This design was run with a modified .lib file in place of the original IHP SG13G2 PDK's. Gate delays, capacitances and power were changed (see the excerpt below), so these are not the results of the original IHP SG13G2. The PDK's .lef, .gds and wire RC files are unchanged.

--- src/rtl/hand_controller.sv ---
`default_nettype none
// ============================================================================
//  Module      : hand_controller
//  Description : Heads-up Texas Hold'em hand sequencer driving the game-state
//                bus (blinds, dealing, betting, showdown, payout).
//  Revision    : 1.0 - initial release
// ============================================================================

package hand_controller_pkg;
    typedef logic [5:0] card_t;
    typedef enum logic [2:0] {
        HS_PREFLOP  = 3'd0,
        HS_FLOP     = 3'd1,
        HS_TURN     = 3'd2,
        HS_RIVER    = 3'd3,
        HS_SHOWDOWN = 3'd4
    } hand_state_t;
endpackage

module hand_controller
    import hand_controller_pkg::*;
#(
    parameter int START_STACK = 1000,
    parameter int SMALL_BLIND = 10,
    parameter int BIG_BLIND   = 20
) (
    input  logic        clk,
    input  logic        reset,
    input  logic        btn_start,
    input  logic        act_check_call,
    input  logic        act_bet_raise,
    input  logic        act_fold,
    input  logic [10:0] bet_amount,
    output logic        card_req,
    input  logic        card_ack,
    input  card_t       card_in,
    output logic        eval_start,
    input  logic        eval_done,
    input  logic        eval_winner,
    input  logic        eval_tie,
    output card_t       player_cards [2][2],
    output card_t       flop_card [3],
    output card_t       turn_card,
    output card_t       river_card,
    output logic [10:0] player_stacks [2],
    output logic [10:0] player_pots [2],
    output logic [10:0] pot_size,
    output logic [10:0] min_bet_or_raise,
    output logic [10:0] call_size,
    output logic        current_player,
    output logic        current_dealer,
    output logic        winner,
    output logic        if_BetCheck,
    output hand_state_t curr_state,
    output logic        start_state,
    output logic        game_state,
    output logic        wait_state
);

    localparam logic [2:0] c_st_idle   = 3'd0;
    localparam logic [2:0] c_st_blinds = 3'd1;
    localparam logic [2:0] c_st_deal   = 3'd2;
    localparam logic [2:0] c_st_bet    = 3'd3;
    localparam logic [2:0] c_st_close  = 3'd4;
    localparam logic [2:0] c_st_eval   = 3'd5;
    localparam logic [2:0] c_st_wait   = 3'd6;

    localparam logic [10:0] c_start = 11'(START_STACK);
    localparam logic [10:0] c_sb    = 11'(SMALL_BLIND);
    localparam logic [10:0] c_bb    = 11'(BIG_BLIND);

    logic [2:0]  r_state, w_state_next;
    logic [1:0]  r_acted;
    logic [1:0]  r_card_cnt;
    logic        w_p, w_o, w_dlr, w_ndl;
    logic [10:0] w_own_pot, w_opp_pot, w_own_stack, w_gap;
    logic [10:0] w_call, w_inc, w_raise_amt, w_sb_post, w_bb_post, w_half;
    logic [11:0] w_raise_sum;
    logic [1:0]  w_street_last;
    logic        w_any_broke, w_close, w_take_card, w_last_card;

    always_comb begin
        w_p         = current_player;
        w_o         = ~current_player;
        w_dlr       = current_dealer;
        w_ndl       = ~current_dealer;
        w_own_pot   = player_pots[w_p];
        w_opp_pot   = player_pots[w_o];
        w_own_stack = player_stacks[w_p];
        w_gap       = w_opp_pot - w_own_pot;
        w_call      = '0;
        if (w_opp_pot > w_own_pot)
            w_call = (w_gap < w_own_stack) ? w_gap : w_own_stack;
        w_inc       = (bet_amount > min_bet_or_raise) ? bet_amount : min_bet_or_raise;
        // 12-bit sum: a large switch value plus a call can exceed 11 bits
        w_raise_sum = {1'b0, w_call} + {1'b0, w_inc};
        w_raise_amt = (w_raise_sum > {1'b0, w_own_stack}) ? w_own_stack : w_raise_sum[10:0];
        w_sb_post   = (player_stacks[w_dlr] < c_sb) ? player_stacks[w_dlr] : c_sb;
        w_bb_post   = (player_stacks[w_ndl] < c_bb) ? player_stacks[w_ndl] : c_bb;
        w_any_broke = (player_stacks[0] == '0) || (player_stacks[1] == '0);
        w_close     = ((r_acted == 2'b11) && (player_pots[0] == player_pots[1]))
                   || ((player_stacks[0] == '0) && (r_acted[1] || (player_stacks[1] == '0)))
                   || ((player_stacks[1] == '0) && r_acted[0]);
        case (curr_state)
            HS_PREFLOP: w_street_last = 2'd3;
            HS_FLOP:    w_street_last = 2'd2;
            default:    w_street_last = 2'd0;
        endcase
        w_take_card = card_req & card_ack;
        w_last_card = w_take_card && (r_card_cnt == w_street_last);
        w_half      = {1'b0, pot_size[10:1]};
    end

    always_comb begin
        w_state_next = r_state;
        case (r_state)
            c_st_idle:   if (btn_start) w_state_next = c_st_blinds;
            c_st_blinds: w_state_next = c_st_deal;
            c_st_deal:   if (w_last_card) w_state_next = w_any_broke ? c_st_close : c_st_bet;
            c_st_bet: begin
                if (w_close)       w_state_next = c_st_close;
                else if (act_fold) w_state_next = c_st_wait;
            end
            c_st_close:  w_state_next = (curr_state == HS_RIVER) ? c_st_eval : c_st_deal;
            c_st_eval:   if (!eval_start && eval_done) w_state_next = c_st_wait;
            c_st_wait:   if (btn_start) w_state_next = w_any_broke ? c_st_idle : c_st_blinds;
            default:     w_state_next = c_st_idle;
        endcase
    end

    always_ff @(posedge clk) begin
        if (reset) r_state <= c_st_idle;
        else       r_state <= w_state_next;
    end

    always_ff @(posedge clk) begin
        if (reset) begin
            r_acted            <= '0;
            r_card_cnt         <= '0;
            card_req           <= 1'b0;
            eval_start         <= 1'b0;
            player_cards[0][0] <= '0;
            player_cards[0][1] <= '0;
            player_cards[1][0] <= '0;
            player_cards[1][1] <= '0;
            flop_card[0]       <= '0;
            flop_card[1]       <= '0;
            flop_card[2]       <= '0;
            turn_card          <= '0;
            river_card         <= '0;
            player_stacks[0]   <= c_start;
            player_stacks[1]   <= c_start;
            player_pots[0]     <= '0;
            player_pots[1]     <= '0;
            pot_size           <= '0;
            min_bet_or_raise   <= c_bb;
            call_size          <= '0;
            current_player     <= 1'b0;
            current_dealer     <= 1'b0;
            winner             <= 1'b0;
            if_BetCheck        <= 1'b1;
            curr_state         <= HS_PREFLOP;
            start_state        <= 1'b1;
            game_state         <= 1'b0;
            wait_state         <= 1'b0;
        end else begin
            eval_start  <= 1'b0;
            call_size   <= w_call;
            if_BetCheck <= (w_opp_pot == w_own_pot);
            start_state <= (w_state_next == c_st_idle);
            wait_state  <= (w_state_next == c_st_wait);
            game_state  <= (w_state_next != c_st_idle) && (w_state_next != c_st_wait);

            case (r_state)
                c_st_idle: begin
                    if (btn_start) begin
                        player_stacks[0] <= c_start;
                        player_stacks[1] <= c_start;
                    end
                end
                c_st_blinds: begin
                    player_pots[w_dlr]   <= w_sb_post;
                    player_stacks[w_dlr] <= player_stacks[w_dlr] - w_sb_post;
                    player_pots[w_ndl]   <= w_bb_post;
                    player_stacks[w_ndl] <= player_stacks[w_ndl] - w_bb_post;
                    pot_size             <= '0;
                    r_acted              <= '0;
                    min_bet_or_raise     <= c_bb;
                    curr_state           <= HS_PREFLOP;
                    card_req             <= 1'b1;
                    r_card_cnt           <= '0;
                end
                c_st_deal: begin
                    if (w_take_card) begin
                        case (curr_state)
                            HS_PREFLOP: player_cards[r_card_cnt[0]][r_card_cnt[1]] <= card_in;
                            HS_FLOP: begin
                                case (r_card_cnt)
                                    2'd0:    flop_card[0] <= card_in;
                                    2'd1:    flop_card[1] <= card_in;
                                    default: flop_card[2] <= card_in;
                                endcase
                            end
                            HS_TURN: turn_card  <= card_in;
                            default: river_card <= card_in;
                        endcase
                        r_card_cnt <= r_card_cnt + 2'd1;
                        if (w_last_card) begin
                            card_req       <= 1'b0;
                            current_player <= (curr_state == HS_PREFLOP) ? w_dlr : w_ndl;
                        end
                    end
                end
                c_st_bet: begin
                    if (!w_close && (act_fold || act_bet_raise || act_check_call)) begin
                        r_acted[w_p]   <= 1'b1;
                        current_player <= w_o;
                        if (act_fold) begin
                            player_stacks[w_o] <= player_stacks[w_o] + player_pots[0]
                                                + player_pots[1] + pot_size;
                            player_pots[0]     <= '0;
                            player_pots[1]     <= '0;
                            pot_size           <= '0;
                            winner             <= w_o;
                        end else if (act_bet_raise) begin
                            player_stacks[w_p] <= w_own_stack - w_raise_amt;
                            player_pots[w_p]   <= w_own_pot + w_raise_amt;
                            min_bet_or_raise   <= w_inc;
                            r_acted[w_o]       <= 1'b0;
                        end else begin
                            player_stacks[w_p] <= w_own_stack - w_call;
                            player_pots[w_p]   <= w_own_pot + w_call;
                        end
                    end
                end
                c_st_close: begin
                    // only the matched part of the pots is committed; the rest goes back
                    if (player_pots[0] >= player_pots[1]) begin
                        player_stacks[0] <= player_stacks[0] + (player_pots[0] - player_pots[1]);
                        pot_size         <= pot_size + player_pots[1] + player_pots[1];
                    end else begin
                        player_stacks[1] <= player_stacks[1] + (player_pots[1] - player_pots[0]);
                        pot_size         <= pot_size + player_pots[0] + player_pots[0];
                    end
                    player_pots[0]   <= '0;
                    player_pots[1]   <= '0;
                    r_acted          <= '0;
                    min_bet_or_raise <= c_bb;
                    case (curr_state)
                        HS_PREFLOP: curr_state <= HS_FLOP;
                        HS_FLOP:    curr_state <= HS_TURN;
                        HS_TURN:    curr_state <= HS_RIVER;
                        default:    curr_state <= HS_SHOWDOWN;
                    endcase
                    if (curr_state == HS_RIVER) begin
                        eval_start <= 1'b1;
                    end else begin
                        card_req   <= 1'b1;
                        r_card_cnt <= '0;
                    end
                end
                c_st_eval: begin
                    if (!eval_start && eval_done) begin
                        if (eval_tie) begin
                            player_stacks[w_ndl] <= player_stacks[w_ndl] + w_half
                                                  + {10'd0, pot_size[0]};
                            player_stacks[w_dlr] <= player_stacks[w_dlr] + w_half;
                        end else begin
                            player_stacks[eval_winner] <= player_stacks[eval_winner] + pot_size;
                            winner                     <= eval_winner;
                        end
                        pot_size <= '0;
                    end
                end
                c_st_wait: begin
                    if (btn_start && !w_any_broke) begin
                        current_dealer <= w_ndl;
                        player_pots[0] <= '0;
                        player_pots[1] <= '0;
                    end
                end
                default: ;
            endcase
        end
    end

endmodule

`default_nettype wire

--- config.mk ---
export PLATFORM = ihp-sg13g2
export DESIGN_NAME = hand_controller
export DESIGN_NICKNAME = d
export VERILOG_FILES = /design/src/rtl/hand_controller.sv
export SDC_FILE = /design/constraint.sdc
export NUM_CORES = 1
export LEC_CHECK = 0
export BUFFER_PORTS_ARGS = -buffer_cell sg13g2_buf_4
export CAP_MARGIN = 15
export CORE_UTILIZATION = 50
export CTS_CLUSTER_DIAMETER = 40
export CTS_CLUSTER_SIZE = 7
export DETAILED_ROUTE_END_ITERATION = 10
export LIB_FILES = /design/modified/sg13g2_stdcell_typ_1p20V_25C.lib
export PLACE_DENSITY_LB_ADDON = 0.05
export SYNTH_ARGS = -nofsm -noshare
export SYNTH_HDL_FRONTEND = slang
export SYNTH_SLANG_ARGS = --single-unit
--- constraint.sdc ---
create_clock -name clk -period 9.6 [get_ports clk]
set_input_delay 2.88 -clock clk [delete_from_list [all_inputs] [get_ports clk]]
set_output_delay 2.88 -clock clk [all_outputs]
set_load 0.01 [all_outputs]
--- ihp-sg13g2_excerpts/config.mk ---
# From ihp-sg13g2/config.mk (excerpt)
# The design's config.mk overrides what is set with ?=.
export DONT_USE_CELLS += \
sg13g2_lgcp_1 \
sg13g2_sighold \
sg13g2_slgcp_1 \
sg13g2_dfrbp_2
export IO_PLACER_V ?= Metal2
export IO_PLACER_H ?= Metal3
export CORE_MARGIN ?= 17.5
export PLACE_DENSITY ?= 0.65
export MIN_ROUTING_LAYER    ?= Metal2
export MAX_ROUTING_LAYER    ?= Metal5
--- ihp-sg13g2_excerpts/tech.lef ---
# From ihp-sg13g2/lef/sg13g2_tech.lef (excerpt)
LAYER Metal1
  TYPE ROUTING ;
  DIRECTION HORIZONTAL ;
  PITCH 0.42 ;
  WIDTH 0.16 ;
END Metal1
LAYER Metal2
  TYPE ROUTING ;
  DIRECTION VERTICAL ;
  PITCH 0.48 ;
  WIDTH 0.20 ;
END Metal2
LAYER Metal3
  TYPE ROUTING ;
  DIRECTION HORIZONTAL ;
  PITCH 0.42 ;
  WIDTH 0.20 ;
END Metal3
LAYER Metal4
  TYPE ROUTING ;
  DIRECTION VERTICAL ;
  PITCH 0.48 ;
  WIDTH 0.20 ;
END Metal4
LAYER Metal5
  TYPE ROUTING ;
  DIRECTION HORIZONTAL ;
  PITCH 0.42 ;
  WIDTH 0.20 ;
END Metal5
# From ihp-sg13g2/lef/sg13g2_stdcell.lef (excerpt)
SITE CoreSite
  CLASS CORE ;
  SIZE 0.48 BY 3.78 ;
END CoreSite
--- ihp-sg13g2_excerpts/setRC.tcl ---
# From ihp-sg13g2/setRC.tcl (excerpt)
# Resistance in kohm and capacitance in pF, per um of wire. Final timing uses extracted values instead.
set_layer_rc -layer Metal2 -resistance 2.53519E-03 -capacitance 1.69121E-04
set_layer_rc -layer Metal3 -resistance 1.54329E-03 -capacitance 1.82832E-04
set_layer_rc -layer Metal4 -resistance 6.31424E-04 -capacitance 1.66454E-04
set_layer_rc -layer Metal5 -resistance 6.84051E-04 -capacitance 8.57431E-05
set_wire_rc -signal -resistance 2.07259E-03 -capacitance 1.73072E-04
set_wire_rc -clock -resistance 2.48603E-03 -capacitance 1.44812E-04
--- ihp-sg13g2_excerpts/modified/cells.lib ---
/* Modified .lib (not the original IHP SG13G2 values) */
/* An excerpt, not the whole library; the values are the modified ones that the flow read. It holds,
   for a selection of cell families, the type with the most total area after synthesis of run 1. It
   also covers part of the worst setup path after synthesis of run 1. Delay tables are given for
   some arcs of that path, cut to the rows and columns near its slews and loads. Where several
   tables fit an arc's edges, the slowest sets its delay; tables that set no delay on this path are
   left out. Further tables are examples, with their first few index points only. Other cells,
   attributes and tables are omitted. */
/* /design/modified/sg13g2_stdcell_typ_1p20V_25C.lib (modified) */
library (sg13g2_stdcell_typ_1p20V_25C) {
  delay_model : table_lookup;
  capacitive_load_unit (1,pf);
  leakage_power_unit : "1pW";
  time_unit : "1ns";
  voltage_unit : "1V";
  nom_voltage : 1.2;
  power_lut_template (POWER_7x7ds1) {
    variable_1 : input_transition_time;
    variable_2 : total_output_net_capacitance;
  }
  lu_table_template (TIMING_DELAY_7x7ds1) {
    variable_1 : input_net_transition;
    variable_2 : total_output_net_capacitance;
  }
  power_lut_template (passive_POWER_7x1ds1) {
    variable_1 : input_transition_time;
  }
  cell (sg13g2_a21o_1) {
    area : 12.7008;
    pin (X) {
      direction : "output";
      function : "((A1*A2)+B1)";
      timing () {
        related_pin : "A1";
        timing_sense : positive_unate;
        timing_type : combinational;
        when : "!B1";
        cell_fall (TIMING_DELAY_7x7ds1) {
          index_1 ("0.0186, 0.0966");
          index_2 ("0.001, 0.0234");
          values ( \
            "0.115959, 0.196144", \
            "0.153612, 0.23465" \
          );
        }
      }
    }
    pin (A1) {
      direction : "input";
      capacitance : 0.00255453;
      rise_capacitance : 0.00254738;
      fall_capacitance : 0.00256168;
    }
    pin (A2) {
      direction : "input";
      capacitance : 0.0026389;
      rise_capacitance : 0.00268031;
      fall_capacitance : 0.00259748;
    }
    pin (B1) {
      direction : "input";
      capacitance : 0.00247373;
      rise_capacitance : 0.0025342;
      fall_capacitance : 0.00241327;
    }
  }
  cell (sg13g2_a21oi_1) {
    area : 9.072;
    cell_leakage_power : 95.0159;
    pin (Y) {
      direction : "output";
      function : "!((A1*A2)+B1)";
    }
    pin (A1) {
      direction : "input";
      capacitance : 0.00283308;
      rise_capacitance : 0.00280676;
      fall_capacitance : 0.0028594;
    }
    pin (A2) {
      direction : "input";
      capacitance : 0.00286652;
      rise_capacitance : 0.00291007;
      fall_capacitance : 0.00282297;
    }
    pin (B1) {
      direction : "input";
      capacitance : 0.00270559;
      rise_capacitance : 0.00277187;
      fall_capacitance : 0.00263932;
    }
  }
  cell (sg13g2_and2_1) {
    area : 9.072;
    cell_leakage_power : 127.977;
    pin (X) {
      direction : "output";
      function : "(A*B)";
      timing () {
        related_pin : "B";
        timing_sense : positive_unate;
        timing_type : combinational;
        cell_fall (TIMING_DELAY_7x7ds1) {
          index_1 ("0.0186, 0.0966");
          index_2 ("0.001, 0.0234");
          values ( \
            "0.094625, 0.181666", \
            "0.149943, 0.238726" \
          );
        }
      }
    }
    pin (A) {
      direction : "input";
      capacitance : 0.00254256;
      rise_capacitance : 0.00254437;
      fall_capacitance : 0.00254074;
    }
    pin (B) {
      direction : "input";
      capacitance : 0.00253612;
      rise_capacitance : 0.0025895;
      fall_capacitance : 0.00248274;
    }
  }
  cell (sg13g2_buf_1) {
    area : 7.2576;
    cell_leakage_power : 124.658;
    pin (X) {
      direction : "output";
      function : "A";
    }
    pin (A) {
      direction : "input";
      capacitance : 0.00212759;
      rise_capacitance : 0.00215517;
      fall_capacitance : 0.00210001;
    }
  }
  cell (sg13g2_buf_2) {
    area : 9.072;
    pin (X) {
      direction : "output";
      function : "A";
      timing () {
        related_pin : "A";
        timing_sense : positive_unate;
        timing_type : combinational;
        cell_fall (TIMING_DELAY_7x7ds1) {
          index_1 ("0.0186, 0.0966, 0.174");
          index_2 ("0.001, 0.0468, 0.078");
          values ( \
            "0.0702049, 0.140953, 0.181362", \
            "0.111928, 0.184171, 0.224678", \
            "0.139359, 0.213793, 0.254475" \
          );
        }
      }
    }
    pin (A) {
      direction : "input";
      capacitance : 0.0024621;
      rise_capacitance : 0.00250322;
      fall_capacitance : 0.00242099;
    }
  }
  cell (sg13g2_dfrbpq_1) {
    area : 48.9888;
    cell_leakage_power : 581.988;
    pin (Q) {
      direction : "output";
      function : "IQ";
      timing () {
        related_pin : "CLK";
        timing_sense : non_unate;
        timing_type : rising_edge;
        cell_rise (TIMING_DELAY_7x7ds1) {
          index_1 ("0.0186, 0.0966, 0.174");
          index_2 ("0.001, 0.0234");
          values ( \
            "0.24072, 0.341196", \
            "0.29858, 0.399941", \
            "0.33811, 0.439285" \
          );
        }
      }
    }
    pin (CLK) {
      direction : "input";
      capacitance : 0.00229883;
      rise_capacitance : 0.00246456;
      fall_capacitance : 0.00210549;
      internal_power () {
        rise_power (passive_POWER_7x1ds1) {
          index_1 ("0.0186, 0.0966");
          values ( \
            "0.00883744, 0.0085284" \
          );
        }
      }
    }
    pin (D) {
      direction : "input";
      capacitance : 0.00117828;
      rise_capacitance : 0.00116991;
      fall_capacitance : 0.00118667;
    }
    pin (RESET_B) {
      direction : "input";
      capacitance : 0.00422193;
      rise_capacitance : 0.00423017;
      fall_capacitance : 0.00421506;
    }
    ff (IQ,IQN) {
      clear : "RESET_B'";
      clocked_on : "CLK";
      next_state : "D";
    }
  }
  cell (sg13g2_inv_1) {
    area : 5.4432;
    cell_leakage_power : 72.4537;
    pin (Y) {
      direction : "output";
      function : "!(A)";
      timing () {
        related_pin : "A";
        timing_sense : negative_unate;
        timing_type : combinational;
        cell_rise (TIMING_DELAY_7x7ds1) {
          index_1 ("0.0186, 0.0966");
          index_2 ("0.001, 0.0234, 0.039");
          values ( \
            "0.0203591, 0.0840479, 0.126856", \
            "0.0394351, 0.126105, 0.170619" \
          );
        }
      }
    }
    pin (A) {
      direction : "input";
      capacitance : 0.00252336;
      rise_capacitance : 0.0025689;
      fall_capacitance : 0.00247782;
    }
  }
  cell (sg13g2_mux2_1) {
    area : 18.144;
    cell_leakage_power : 155.194;
    pin (X) {
      direction : "output";
      function : "(!S*A0)+(S*A1)";
    }
    pin (A0) {
      direction : "input";
      capacitance : 0.00189077;
      rise_capacitance : 0.00191965;
      fall_capacitance : 0.00186189;
    }
    pin (A1) {
      direction : "input";
      capacitance : 0.00196153;
      rise_capacitance : 0.00199029;
      fall_capacitance : 0.00193278;
    }
    pin (S) {
      direction : "input";
      capacitance : 0.00343421;
      rise_capacitance : 0.00346568;
      fall_capacitance : 0.00340274;
    }
  }
  cell (sg13g2_mux2_2) {
    area : 19.9584;
    pin (X) {
      direction : "output";
      function : "(!S*A0)+(S*A1)";
      timing () {
        related_pin : "S";
        timing_sense : negative_unate;
        timing_type : combinational;
        when : "(A0 * !A1)";
        cell_fall (TIMING_DELAY_7x7ds1) {
          index_1 ("0.0186, 0.0966, 0.174");
          index_2 ("0.001, 0.0468");
          values ( \
            "0.211147, 0.314891", \
            "0.255178, 0.359255", \
            "0.283304, 0.387124" \
          );
        }
      }
    }
    pin (A0) {
      direction : "input";
      capacitance : 0.00188501;
      rise_capacitance : 0.00191185;
      fall_capacitance : 0.00185817;
    }
    pin (A1) {
      direction : "input";
      capacitance : 0.00195518;
      rise_capacitance : 0.00198212;
      fall_capacitance : 0.00192825;
    }
    pin (S) {
      direction : "input";
      capacitance : 0.00342868;
      rise_capacitance : 0.00346025;
      fall_capacitance : 0.00339711;
    }
  }
  cell (sg13g2_nand2_1) {
    area : 7.2576;
    cell_leakage_power : 65.8089;
    pin (Y) {
      direction : "output";
      function : "!(A*B)";
    }
    pin (A) {
      direction : "input";
      capacitance : 0.00230874;
      rise_capacitance : 0.00234211;
      fall_capacitance : 0.00227538;
    }
    pin (B) {
      direction : "input";
      capacitance : 0.0023825;
      rise_capacitance : 0.00247682;
      fall_capacitance : 0.00228816;
    }
  }
  cell (sg13g2_nand3_1) {
    area : 9.072;
    pin (Y) {
      direction : "output";
      function : "!(A*B*C)";
      timing () {
        related_pin : "C";
        timing_sense : negative_unate;
        timing_type : combinational;
        cell_rise (TIMING_DELAY_7x7ds1) {
          index_1 ("0.0966, 0.174");
          index_2 ("0.001, 0.0234");
          values ( \
            "0.0963356, 0.217764", \
            "0.123676, 0.273309" \
          );
        }
      }
    }
    pin (A) {
      direction : "input";
      capacitance : 0.00230382;
      rise_capacitance : 0.00233259;
      fall_capacitance : 0.00227504;
    }
    pin (B) {
      direction : "input";
      capacitance : 0.00240759;
      rise_capacitance : 0.00249193;
      fall_capacitance : 0.00232326;
    }
    pin (C) {
      direction : "input";
      capacitance : 0.00238334;
      rise_capacitance : 0.0024802;
      fall_capacitance : 0.00228647;
    }
  }
  cell (sg13g2_nor2_1) {
    area : 7.2576;
    cell_leakage_power : 63.0219;
    pin (Y) {
      direction : "output";
      function : "!(A+B)";
    }
    pin (A) {
      direction : "input";
      capacitance : 0.00209807;
      rise_capacitance : 0.0020784;
      fall_capacitance : 0.00211773;
    }
    pin (B) {
      direction : "input";
      capacitance : 0.00201415;
      rise_capacitance : 0.00206501;
      fall_capacitance : 0.00196328;
    }
  }
  cell (sg13g2_nor4_1) {
    area : 10.8864;
    pin (Y) {
      direction : "output";
      function : "!(A+B+C+D)";
      timing () {
        related_pin : "D";
        timing_sense : negative_unate;
        timing_type : combinational;
        cell_rise (TIMING_DELAY_7x7ds1) {
          index_1 ("0.0186, 0.0966");
          index_2 ("0.001, 0.0234, 0.039");
          values ( \
            "0.0819748, 0.391787, 0.602706", \
            "0.110101, 0.421084, 0.632989" \
          );
        }
      }
    }
    pin (A) {
      direction : "input";
      capacitance : 0.00206086;
      rise_capacitance : 0.00203716;
      fall_capacitance : 0.00208455;
    }
    pin (B) {
      direction : "input";
      capacitance : 0.00207207;
      rise_capacitance : 0.00206577;
      fall_capacitance : 0.00207836;
    }
    pin (C) {
      direction : "input";
      capacitance : 0.00205091;
      rise_capacitance : 0.00206046;
      fall_capacitance : 0.00204135;
    }
    pin (D) {
      direction : "input";
      capacitance : 0.00195449;
      rise_capacitance : 0.00201788;
      fall_capacitance : 0.0018911;
    }
  }
  cell (sg13g2_o21ai_1) {
    area : 9.072;
    cell_leakage_power : 157.034;
    pin (Y) {
      direction : "output";
      function : "!((A1+A2)*B1)";
      timing () {
        related_pin : "A1";
        timing_sense : negative_unate;
        timing_type : combinational;
        cell_fall (TIMING_DELAY_7x7ds1) {
          index_1 ("0.0186, 0.0966");
          index_2 ("0.001, 0.0234");
          values ( \
            "0.0653432, 0.199351", \
            "0.103229, 0.248943" \
          );
        }
      }
      internal_power () {
        related_pin : "B1";
        rise_power (POWER_7x7ds1) {
          index_1 ("0.0186, 0.0966, 0.174");
          index_2 ("0.001, 0.0234");
          values ( \
            "0.00243386, 0.00317192", \
            "0.00221345, 0.00283272", \
            "0.00242654, 0.00262483" \
          );
        }
      }
    }
    pin (A1) {
      direction : "input";
      capacitance : 0.00262981;
      rise_capacitance : 0.00270206;
      fall_capacitance : 0.00255756;
    }
    pin (A2) {
      direction : "input";
      capacitance : 0.00260567;
      rise_capacitance : 0.00275148;
      fall_capacitance : 0.00245985;
    }
    pin (B1) {
      direction : "input";
      capacitance : 0.00250351;
      rise_capacitance : 0.0025737;
      fall_capacitance : 0.00243332;
    }
  }
  cell (sg13g2_or2_1) {
    area : 9.072;
    cell_leakage_power : 70.0859;
    pin (X) {
      direction : "output";
      function : "(A+B)";
    }
    pin (A) {
      direction : "input";
      capacitance : 0.00165406;
      rise_capacitance : 0.00164773;
      fall_capacitance : 0.00166039;
    }
    pin (B) {
      direction : "input";
      capacitance : 0.00153907;
      rise_capacitance : 0.0015738;
      fall_capacitance : 0.00150433;
    }
  }
  cell (sg13g2_or3_1) {
    area : 12.7008;
    pin (X) {
      direction : "output";
      function : "(A+B+C)";
      timing () {
        related_pin : "C";
        timing_sense : positive_unate;
        timing_type : combinational;
        cell_fall (TIMING_DELAY_7x7ds1) {
          index_1 ("0.0186, 0.0966");
          index_2 ("0.001, 0.0234, 0.039");
          values ( \
            "0.121651, 0.202349, 0.243829", \
            "0.152609, 0.23401, 0.275163" \
          );
        }
      }
    }
    pin (A) {
      direction : "input";
      capacitance : 0.00173813;
      rise_capacitance : 0.00174522;
      fall_capacitance : 0.00173105;
    }
    pin (B) {
      direction : "input";
      capacitance : 0.00169351;
      rise_capacitance : 0.00171813;
      fall_capacitance : 0.00166889;
    }
    pin (C) {
      direction : "input";
      capacitance : 0.00161006;
      rise_capacitance : 0.00167459;
      fall_capacitance : 0.00154554;
    }
  }
  cell (sg13g2_tiehi) {
    area : 7.2576;
    cell_leakage_power : 42.3883;
    pin (L_HI) {
      direction : "output";
      function : "1";
    }
  }
  cell (sg13g2_xnor2_1) {
    area : 14.5152;
    cell_leakage_power : 120.756;
    pin (Y) {
      direction : "output";
      function : "!(A^B)";
      internal_power () {
        related_pin : "B";
        rise_power (POWER_7x7ds1) {
          index_1 ("0.0186, 0.0966, 0.174");
          index_2 ("0.001, 0.0234");
          values ( \
            "0.00795466, 0.0079216", \
            "0.00761747, 0.00777512", \
            "0.00762305, 0.00778906" \
          );
        }
      }
    }
    pin (A) {
      direction : "input";
      capacitance : 0.00460987;
      rise_capacitance : 0.00463708;
      fall_capacitance : 0.00458265;
    }
    pin (B) {
      direction : "input";
      capacitance : 0.00417241;
      rise_capacitance : 0.00418988;
      fall_capacitance : 0.00415495;
    }
  }
  cell (sg13g2_xor2_1) {
    area : 14.5152;
    pin (X) {
      direction : "output";
      function : "(A^B)";
      timing () {
        related_pin : "B";
        timing_sense : positive_unate;
        timing_type : combinational;
        when : "!A";
        cell_fall (TIMING_DELAY_7x7ds1) {
          index_1 ("0.0186, 0.0966");
          index_2 ("0.001, 0.0234");
          values ( \
            "0.127114, 0.222745", \
            "0.176119, 0.274018" \
          );
        }
      }
    }
    pin (A) {
      direction : "input";
      capacitance : 0.00471112;
      rise_capacitance : 0.00476719;
      fall_capacitance : 0.00465504;
    }
    pin (B) {
      direction : "input";
      capacitance : 0.0042112;
      rise_capacitance : 0.00427775;
      fall_capacitance : 0.00414465;
    }
  }
}
The following results are with the modified .lib, not the original.
---- Use of the excerpt's cells after synthesis of run 1 ----
instances and area
  cell                           number  area of all instances (sq um)
  dfrbpq_1                       149     7299.3
  xnor2_1                        219     3178.8
  o21ai_1                        298     2703.5
  a21oi_1                        289     2621.8
  buf_1                          307     2228.1
  nand2_1                        297     2155.5
  nor2_1                         291     2112.0
  mux2_1                         98      1778.1
  xor2_1                         65      943.5
  a21o_1                         73      927.2
  and2_1                         91      825.6
  nand3_1                        63      571.5
  inv_1                          95      517.1
  buf_2                          53      480.8
  or2_1                          30      272.2
  nor4_1                         24      261.3
  or3_1                          9       114.3
  mux2_2                         2       39.9
  tiehi                          1       7.3
  types not in the excerpt (22)  494     5821.0
  total                          2948    34858.7

---- Worst setup path after synthesis of run 1, arc by arc ----
Ideal clock, no wire load.
start of the path
  path type ............................... input to register
  arrival at the input port ............... 2.8800 ns
arc by arc
  cell             arc    edges       input transition (ns)  load capacitance (pF)  arc delay (ns)
  buf_1            A->X   fall->fall  0.0000                 0.0136                 0.0872
  xor2_1           B->X   fall->fall  0.0586                 0.0019                 0.1561
  nor4_1           D->Y   fall->rise  0.0725                 0.0025                 0.1222
  nand4_1          D->Y   rise->fall  0.1269                 0.0023                 0.1970
  nand3_1          C->Y   fall->rise  0.1130                 0.0030                 0.1134
  a22oi_1          B1->Y  rise->fall  0.0787                 0.0021                 0.0808
  buf_1            A->X   fall->fall  0.0680                 0.0159                 0.1275
  buf_1            A->X   fall->fall  0.0676                 0.0290                 0.1632
  o21ai_1          A2->Y  fall->rise  0.1112                 0.0022                 0.1416
  buf_1            A->X   rise->rise  0.1019                 0.0172                 0.1522
  a22oi_1          A2->Y  rise->fall  0.0924                 0.0024                 0.1051
  o21ai_1          B1->Y  fall->rise  0.0972                 0.0020                 0.0767
  [11 not listed]  --     --          --                     --                     --
  buf_8            A->X   rise->rise  0.0521                 0.0225                 0.0926
  mux2_2           S->X   rise->fall  0.0302                 0.0072                 0.2316
  a221oi_1         A2->Y  fall->rise  0.0566                 0.0036                 0.1976
  buf_4            A->X   rise->rise  0.1468                 0.0175                 0.1675
  o21ai_1          A1->Y  rise->fall  0.0465                 0.0026                 0.0885
  a21o_1           A1->X  fall->fall  0.0542                 0.0033                 0.1415
  buf_4            A->X   fall->fall  0.0362                 0.0125                 0.0907
  or3_1            C->X   fall->fall  0.0292                 0.0024                 0.1310
  buf_2            A->X   fall->fall  0.0352                 0.0124                 0.0968
  and2_1           B->X   fall->fall  0.0376                 0.0028                 0.1150
  a221oi_1         B1->Y  fall->rise  0.0342                 0.0058                 0.1813
  a21oi_2          A2->Y  rise->fall  0.1799                 0.0012                 0.1110
end of the path
  data arrival time ....................... 7.8931 ns
  required time ........................... 9.3965 ns
  setup slack ............................. 1.5034 ns

The following results are with the modified .lib, not the original.
==> flow_metrics.env, run 1 <==
export IMPL_yosys_top_cells_area="dfrbpq_1 (21%), xnor2_1 (9.1%), o21ai_1 (7.8%)"
export IMPL_io_pins=170
export IMPL_arrival_ns=9.31
export IMPL_worst_pin_slew_ns=1.08
export IMPL_ir_worst_vdd_mv=2.17
export IMPL_die_area_um2=89400
export IMPL_cts_tree="built"
export IMPL_viasPerCell=6.74
export IMPL_r2r_cells=29
export IMPL_drive_gt1_share_pct=8.67
export IMPL_hold_path_class="reg -> reg"
export IMPL_fin_setup_tns_ns=0
export IMPL_path_clk_slew_ns=0.03
export IMPL_cts_sinks=149
export IMPL_ys_seq_area_share_pct=20.9
export IMPL_syn_inst=2948
export IMPL_final_period_utilization_pct=94.6
export IMPL_port_buffers=168
export IMPL_cp_data_required_time_ns=9.83
export IMPL_wirelength_um=102000
export IMPL_diodes=0
export IMPL_cts_buffer_depth=3
export IMPL_finalSetupViolCount=0
export IMPL_die_w_um=299
export IMPL_max_freq_mhz=110
export IMPL_h_tree_depth=5
export IMPL_grt_usage_pct=14.6
export IMPL_clock_latency_ns=0.46
export IMPL_multiInputGateArea_um2=23400
export IMPL_final_cell_mix="o21ai_1 (298), nand2_1 (297), nor2_1 (291)"
export IMPL_ys_types=41
export IMPL_slew_headroom_pct=56.9
export IMPL_syn2layout_area_growth_pct=9.53
export IMPL_fin_crit_ns=9.09
export IMPL_detail_route_antenna_nets=0
export IMPL_min_from="r_acted[1]"
export IMPL_cp_slowest_cell="nor4_1"
export IMPL_hold_path_depth=2
export IMPL_crit_type="in -> reg"
export IMPL_failed_checks="fanout limit"
export IMPL_place_congestion=0.581
export IMPL_num_fill_cells=4110
export IMPL_crit_path_max_fanout=7
export IMPL_synth_seq_cells=149
export IMPL_dp_hpwl_um=84100
export IMPL_yosys_area_top_type_share_pct=20.9
export IMPL_overflow=0
export IMPL_route_detailed_drc=0
export IMPL_wl_metal2_um=47000
export IMPL_worstSetupStartpointType="input port"
export IMPL_stdcell_count=3173
export IMPL_critPathMaxStageDelay_ns=0.53
export IMPL_finalNetCount=3191
export IMPL_core_area_um2=68700
export IMPL_path_depth=28
export IMPL_maxCapViolCount=0
export IMPL_crit_buf_inv=2
export IMPL_final_max_slew_viol_count=0
export IMPL_grt_pass1_vias=20100
export IMPL_grt_pass1_wl_um=150000
export IMPL_dr_pass1_iters=5
export IMPL_metal3_length_um=46300
export IMPL_rr_startpoint="player_pots[6]"
export IMPL_cts_resized=0
export IMPL_p_per_area_nw_per_um2=57.8
export IMPL_yosys_most_used_dff="dfrbpq_1"
export IMPL_wl_metal4_um=8360
export IMPL_final_common_cell="o21ai_1"
export IMPL_antenna_found_initial=0
export IMPL_row_count=69
export IMPL_netlist_area_um2=34900
export IMPL_finalHoldViolations=0
export IMPL_grt_max_degree=17
export IMPL_fin_total_pwr_w=0.00221
export IMPL_drt_iter0_drc=1970
export IMPL_dp_cells=3111
export IMPL_p_leak_nw=1630
export IMPL_startpoint="bet_amount[0]"
export IMPL_rsz0062_at_grt="false"
export IMPL_die_y_um=299
export IMPL_cp_end_kind="register"
export IMPL_ctsRootBufferMaster="buf_8"
export IMPL_postCtsSetupRepairBufs=0
export IMPL_wl_per_cell_um=32.2
export IMPL_drv_fanout=1
export IMPL_register_area_um2=7300
export IMPL_numCtsBuffers=49
export IMPL_yosysTopAreaCell="dfrbpq_1"
export IMPL_vias=21400
export IMPL_outcome="complete, but fails checks"
export IMPL_synth_warnings=1
export IMPL_initial_utilization_pct=50.7
export IMPL_avgSynthCellArea_um2=11.8
export IMPL_tapCellCount=0
export IMPL_ctsHoldBuffers=0
export IMPL_fin_worst_skew_ns=0.0284
export IMPL_path_delay_family="compound AO/OA/AOI/OAI gates"
worst reg2reg max path, delay by kind of cell (launching register included):
family                 cells  stage delay (ns)
AO/OA/AOI/OAI             12             3.12
XOR/XNOR                   3             1.40
buffers and inverters      2             0.45
flip-flops                 1             0.39
multiplexers               2             0.62
AND/OR/NAND/NOR           10             2.43
Yosys cell counts (60+ instances only):
cell      number
buf_1        307
o21ai_1      298
nand2_1      297
nor2_1       291
a21oi_1      289
xnor2_1      219
dfrbpq_1     149
nand2b_1     100
mux2_1        98
inv_1         95
and2_1        91
a22oi_1       84
a21o_1        73
nor3_1        70
xor2_1        65
nand3_1       63
a221oi_1      60
cells by family (layout without fill, tap and decap cells):
family,after synthesis,after routing,share of synthesized area (%)
AND/OR/NAND/NOR,1085,1085,26.0
AO/OA/AOI/OAI,828,828,24.0
flip-flops,149,149,20.9
other,2,150,0.0416
XOR/XNOR,284,284,11.8
multiplexers,100,100,5.22
buffers and inverters,500,577,11.9
per-stage QoR:
stage	area, um2	setup slack (ns)	util [%]	hold WS [ns]
6_report	38200	0.514	55.6	0.461
5_1_grt	38200	0.0804	55.6	0.496
4_1_cts	38200	0.537	55.5	0.459
3_5_place_dp	36600	0.0918	53.2	0.431
3_3_place_gp	36600	0.386	53.2	0.436
2_1_floorplan	35900	1.50	-	0.405
sequential cells by signal, indices dropped and copies added (netlist names), 2 cells and up:
name / count
r_acted: 2
player_cards: 24
min_bet_or_raise: 11
r_state: 3
flop_card: 18
pot_size: 10
r_card_cnt: 2
turn_card: 6
curr_state: 3
player_stacks: 22
river_card: 6
call_size: 11
player_pots: 22
path summary, 6_finish.rpt:
| kind | to | slack (ns) |
|---|---|---|
| max | player_pots[20] | 0.51 |
| min | r_acted[1] | 0.46 |
| max reg2reg | player_pots[20] | 0.97 |
| min reg2reg | r_acted[1] | 0.46 |
area by class of cell:
type	instances	share of cell area, %
repair buffers	422	11.2
inverters	95	1.35
tie cells	150	2.85
multi-input cells	2297	61.3
flip-flops and latches	149	19.1
clock buffers	60	4.20
power by group:
part           switching (W)  total, W  internal (W)
logic               0.000518  0.000849      0.000331
clock network       0.000238  0.000659      0.000419
registers          0.0000123  0.000700      0.000687
total               0.000769   0.00221       0.00144
routing by layer:
layer / vias to the layer above / part of all wire [%] / global-route usage, %
Metal2: 9915 / 46 / 34.4
Metal1: 10200 / - / -
Metal5: - / 0.39 / 0.0847
Metal3: 1198 / 45 / 23.8
Metal4: 38 / 8.2 / 1.20
No activity file was read; power rests on OpenSTA's default activity.
==> run 2: changes to the inputs <==
- CORE_MARGIN: unset -> 20
- MAX_ROUTING_LAYER: unset -> Metal4
The following results are with the modified .lib, not the original.
==> run 2 against run 1 <==
Net effect:
- the run still ends with fanout limit unresolved
- die area rose by 3.4%
- critical endpoint is now player_pots[18]
- largest cell class unchanged
- count of clock-buffer cells in the layout is the same
- critical path type unchanged
- sequential share of layout area hardly changed
==> flow_metrics.env, run 2 (synthesis gave the netlist of run 1 again) <==
export IMPL_outcome="complete, but fails checks"
export IMPL_failed_checks="fanout limit"
export IMPL_cts_tree="built"
export IMPL_grtUsagemetal2_pct=33.9
export IMPL_clock_latency_ns=0.45
export IMPL_regMostFlops="player_cards"
export IMPL_die_y_um=304
export IMPL_switching_share_pct=34.8
export IMPL_die_area_um2=92400
export IMPL_p_leak_nw=1630
export IMPL_final_period_utilization_pct=93.5
export IMPL_dr_pass1_iters=6
export IMPL_crit_buf_inv=2
export IMPL_viasPerCell=6.67
export IMPL_io_pins=170
export IMPL_hold_path_depth=2
export IMPL_die_w_um=304
export IMPL_use_metal4_pct=0.689
export IMPL_worstSetupStartpointType="input port"
export IMPL_cts_buffer_depth=3
export IMPL_cts_resized=0
export IMPL_drt_iter0_drc=1784
export IMPL_power_frac_comb_pct=38.5
export IMPL_setup_ws_ns=0.623
export IMPL_place_congestion=0.692
export IMPL_ctsHoldBuffers=0
export IMPL_ctsRootBufferMaster="buf_8"
export IMPL_p_sw_w=0.000767
export IMPL_fin_worst_skew_ns=0.0248
export IMPL_grt_pass1_vias=19900
export IMPL_initial_utilization_pct=50.7
export IMPL_postCtsSetupRepairBufs=0
export IMPL_grt_usage_pct=19.3
export IMPL_row_count=69
export IMPL_busiest_layer="Metal2"
export IMPL_ir_worst_vdd_mv=4.15
export IMPL_port_buffers=168
export IMPL_max_freq_mhz=111
export IMPL_diodes=0
export IMPL_h_tree_depth=5
export IMPL_cp_slowest_cell="mux2_1"
export IMPL_antenna_found_initial=0
export IMPL_drive_gt1_share_pct=8.66
export IMPL_final_cell_mix="o21ai_1 (298), nand2_1 (297), nor2_1 (291)"
export IMPL_core_area_um2=68700
export IMPL_worst_pin_slew_ns=1.02
export IMPL_seq_power_share_pct=31.7
export IMPL_stdcell_count=3163
export IMPL_overflow=0
export IMPL_detail_route_antenna_nets=0
export IMPL_cts_sinks=149
export IMPL_crit_type="in -> reg"
export IMPL_maxCapViolCount=0
export IMPL_drv_fanout=1
export IMPL_metal3_usage_pct=22.5
export IMPL_dp_slack_ns=0.152
export IMPL_largest_register_ffs=24
export IMPL_grt_pass1_wl_um=149000
export IMPL_numCtsBuffers=49
export IMPL_final_max_slew_viol_count=0
export IMPL_path_depth=28
export IMPL_cp_data_required_time_ns=9.83
export IMPL_final_common_cell="o21ai_1"
export IMPL_fin_setup_tns_ns=0
export IMPL_wirelength_um=101000
export IMPL_path_clk_slew_ns=0.03
export IMPL_vias=21100
export IMPL_fin_crit_ns=8.98
export IMPL_dp_cells=3100
export IMPL_pwr_share_clk_pct=29.7
export IMPL_grt_max_degree=17
export IMPL_cp_end_kind="register"
export IMPL_route_detailed_drc=0
export IMPL_crit_path_max_fanout=8
export IMPL_tapCellCount=0
export IMPL_path_delay_family="compound AO/OA/AOI/OAI gates"
export IMPL_finalNetCount=3181
export IMPL_slew_headroom_pct=59.4
export IMPL_finalSetupViolCount=0
export IMPL_finalHoldViolations=0
export IMPL_r2r_cells=28
export IMPL_wl_per_cell_um=32.1
export IMPL_critPathMaxStageDelay_ns=0.46
export IMPL_internal_power_w=0.00144
export IMPL_critPathMostFrequentCell="o21ai_1"
export IMPL_top_regs="player_cards (24), player_pots (22), player_stacks (22)"
export IMPL_syn2layout_area_growth_pct=9.32
export IMPL_arrival_ns=9.21
export IMPL_p_per_area_nw_per_um2=57.9
export IMPL_rsz0062_at_grt="false"
export IMPL_hold_path_class="reg -> reg"
export IMPL_dp_hpwl_um=83800
-- run 2: changes by cell type in the layout (fill, tap and decap cells not counted) --
cell	change
buf_2	-1
buf_1	-9
-- run 2: layout make-up --
| class | count | area (um2) |
|---|---|---|
| multi-input cells | 2297 | 23400 |
| tie cells | 150 | 1090 |
| flip-flops and latches | 149 | 7300 |
| clock buffers | 60 | 1600 |
| repair buffers | 412 | 4210 |
| fillers | 4098 | 30600 |
| inverters | 95 | 517 |
-- run 2: path summary, 6_finish.rpt --
check | startpoint | endpoint | slack [ns]
hold / removal | r_acted[1] | r_acted[1] | 0.45
setup reg to reg | player_pots[16] | player_pots[18] | 0.65
setup / recovery | bet_amount[5] | player_pots[18] | 0.62
hold reg to reg | r_acted[1] | r_acted[1] | 0.45
-- run 2: power by group through the flow --
stage / Combinational (W) / Clock [W] / Sequential [W]
after floorplan: 0.000647 / 0 / 0.000702
after global placement: 0.000810 / 0 / 0.000706
after detailed placement: 0.000821 / 0 / 0.000707
after CTS: 0.000825 / 0.000660 / 0.000700
after global routing: 0.000922 / 0.000694 / 0.000702
final: 0.000850 / 0.000656 / 0.000700
-- run 2: per-stage QoR --
stage               area (um2)  utilization [%]  hold slack, ns  power [W]
floorplan                35900                -           0.405    0.00135
global placement         36500             53.1           0.427    0.00152
detailed placement       36500             53.1           0.438    0.00153
CTS                      38100             55.4           0.450    0.00219
global route             38100             55.5           0.498    0.00232
finish                   38100             55.5           0.453    0.00221
-- run 2: tightest hold or removal path: stages (launching register included) --
cell and delay (ns):
dfrbpq_1 0.27, a22oi_1 0.08, nor2_1 0.05
-- run 2: metal layers --
layer	vias to the layer above	wire (um)	share of wire (%)
Metal5	-	0	0
Metal4	0	7130	7.0
Metal3	1039	45800	45
Metal2	9828	48500	48
Metal1	10200	-	-
==> run 3: changes to the inputs <==
- CAP_MARGIN: 15 -> unset
- CTS_BUF_LIST: unset -> sg13g2_buf_8
The following results are with the modified .lib, not the original.
==> run 3 against run 2 <==
Net effect:
- the flow still finishes with violations (fanout limit)
- cell area down 1.0%
- highest routed layer unchanged
- hold slack lost 0.0016 ns
- maximum frequency fell by 0.19%
- combinational power hardly changed
- via count rose by 0.53%
- largest cell class unchanged
- global-route usage barely moved
- routed wire length down 0.29%
- non-clock buffer count did not move
- first-iteration DRC count fell by 11%
==> flow_metrics.env, run 3 (synthesis gave the netlist of run 1 again) <==
export IMPL_place_congestion=0.692
export IMPL_arrival_ns=9.16
export IMPL_route_detailed_drc=0
export IMPL_metal3_length_um=45800
export IMPL_drive_gt1_share_pct=8.31
export IMPL_drv_fanout=1
export IMPL_rsz0062_at_grt="false"
export IMPL_hold_path_class="reg -> reg"
export IMPL_fin_crit_ns=8.99
export IMPL_failed_checks="fanout limit"
export IMPL_regMostFlops="player_cards"
export IMPL_p_per_area_nw_per_um2=54.8
export IMPL_wl_per_cell_um=32.0
export IMPL_overflow=0
export IMPL_cts_sinks=149
export IMPL_worst_pin_slew_ns=1.02
export IMPL_io_pins=170
export IMPL_grt_usage_pct=19.3
export IMPL_hold_path_depth=2
export IMPL_numCtsBuffers=49
export IMPL_fin_setup_tns_ns=0
export IMPL_vias=21200
export IMPL_rr_startpoint="player_pots[16]"
export IMPL_r2r_cells=28
export IMPL_cts_tree="built"
export IMPL_finalSetupViolCount=0
export IMPL_critPathMostFrequentCell="o21ai_1"
export IMPL_core_area_um2=68700
export IMPL_port_buffers=168
export IMPL_cts_buffer_depth=3
export IMPL_wirelength_um=101000
export IMPL_row_count=69
export IMPL_num_fill_cells=4136
export IMPL_grt_pass1_vias=19900
export IMPL_h_tree_depth=5
export IMPL_min_to="r_acted[1]"
export IMPL_drt_iter0_drc=1592
export IMPL_cp_data_required_time_ns=9.76
export IMPL_grt_max_degree=17
export IMPL_top_regs="player_cards (24), player_pots (22), player_stacks (22)"
export IMPL_setup_ws_ns=0.606
export IMPL_reg2reg_slack_ns=0.78
export IMPL_maxCapViolCount=0
export IMPL_rr_endpoint="player_pots[18]"
export IMPL_dr_pass1_iters=5
export IMPL_ctsRootBufferMaster="buf_8"
export IMPL_tapCellCount=0
export IMPL_min_from="r_acted[1]"
export IMPL_crit_type="in -> reg"
export IMPL_die_y_um=304
export IMPL_detail_route_antenna_nets=0
export IMPL_slew_headroom_pct=59.1
export IMPL_dp_slack_ns=0.152
export IMPL_final_common_cell="o21ai_1"
export IMPL_antenna_found_initial=0
export IMPL_die_w_um=304
export IMPL_syn2layout_area_growth_pct=8.21
export IMPL_outcome="complete, but fails checks"
export IMPL_wl_metal4_um=7870
export IMPL_path_clk_slew_ns=0.03
export IMPL_crit_path_max_fanout=8
export IMPL_dp_hpwl_um=83800
export IMPL_finalNetCount=3181
export IMPL_finalHoldViolations=0
export IMPL_final_max_slew_viol_count=0
export IMPL_viasPerCell=6.70
export IMPL_cp_end_kind="register"
export IMPL_die_area_um2=92400
export IMPL_worstSetupStartpointType="input port"
export IMPL_final_cell_mix="o21ai_1 (298), nand2_1 (297), nor2_1 (291)"
export IMPL_largest_register_ffs=24
export IMPL_ir_worst_vdd_mv=3.15
export IMPL_final_period_utilization_pct=93.7
export IMPL_cp_slowest_cell="mux2_1"
export IMPL_initial_utilization_pct=50.7
export IMPL_critPathMaxStageDelay_ns=0.44
export IMPL_clock_latency_ns=0.37
export IMPL_fin_worst_skew_ns=0.0202
export IMPL_p_leak_nw=1640
export IMPL_diodes=0
export IMPL_wl_metal2_um=47500
export IMPL_grt_pass1_wl_um=149000
export IMPL_max_freq_mhz=111
run 3: what timing repair did:
action                                  CTS  global route
gates resized for setup                   0             0
setup buffers                             0             3
hold buffers                              0             0
endpoints found under the setup margin    0            10
run 3: worst max-delay path by stage:
stage / slack [ns] / end / from
floorplan: 1.50 / player_pots[19] / bet_amount[1]
global placement: 0.39 / player_pots[7] / bet_amount[2]
detailed placement: 0.15 / player_pots[18] / bet_amount[7]
CTS: 0.51 / player_pots[18] / bet_amount[7]
global route: 0.06 / player_pots[7] / player_pots[16]
finish: 0.61 / player_pots[18] / bet_amount[5]
run 3: cell type report:
class / instances / area (um2) / share of cell area [%]
clock buffers: 49 / 1160 / 3.06
tie cells: 150 / 1090 / 2.89
repair buffers: 412 / 4210 / 11.2
inverters: 95 / 517 / 1.37
multi-input cells: 2297 / 23400 / 62.0
clock inverters: 11 / 59.9 / 0.159
flip-flops and latches: 149 / 7300 / 19.3
run 3: power by group:
group | total, W | internal [W] | switching, W
Clock | 0.000520 | 0.000305 | 0.000214
Combinational | 0.000848 | 0.000331 | 0.000517
Sequential | 0.000700 | 0.000687 | 0.0000124
run 3: worst max-delay path, delay by kind of cell:
kind | cells | cell delay [ns]
AND/OR/NAND/NOR | 7 | 1.06
buffers and inverters | 2 | 0.38
AO/OA/AOI/OAI | 12 | 2.99
XOR/XNOR | 3 | 0.68
multiplexers | 4 | 1.18
run 3: per-stage QoR:
step / total power [W] / utilization (%) / hold WS (ns) / cell area [um2] / std cells
after detailed placement: 0.00153 / 53.1 / 0.438 / 36500 / 3100
after global placement: 0.00152 / 53.1 / 0.427 / 36500 / 3100
after CTS: 0.00205 / 54.9 / 0.450 / 37700 / 3160
final: 0.00207 / 54.9 / 0.451 / 37700 / 3163
after global routing: 0.00218 / 54.9 / 0.498 / 37700 / 3163
after floorplan: 0.00135 / - / 0.405 / 35900 / 3096
run 3: routing by layer:
metal / global-route usage (%) / up-vias / share of wire [%]
Metal5: - / - / 0
Metal3: 22.5 / 1083 / 45
Metal1: - / 10200 / -
Metal4: 0.730 / 0 / 7.8
Metal2: 33.8 / 9898 / 47
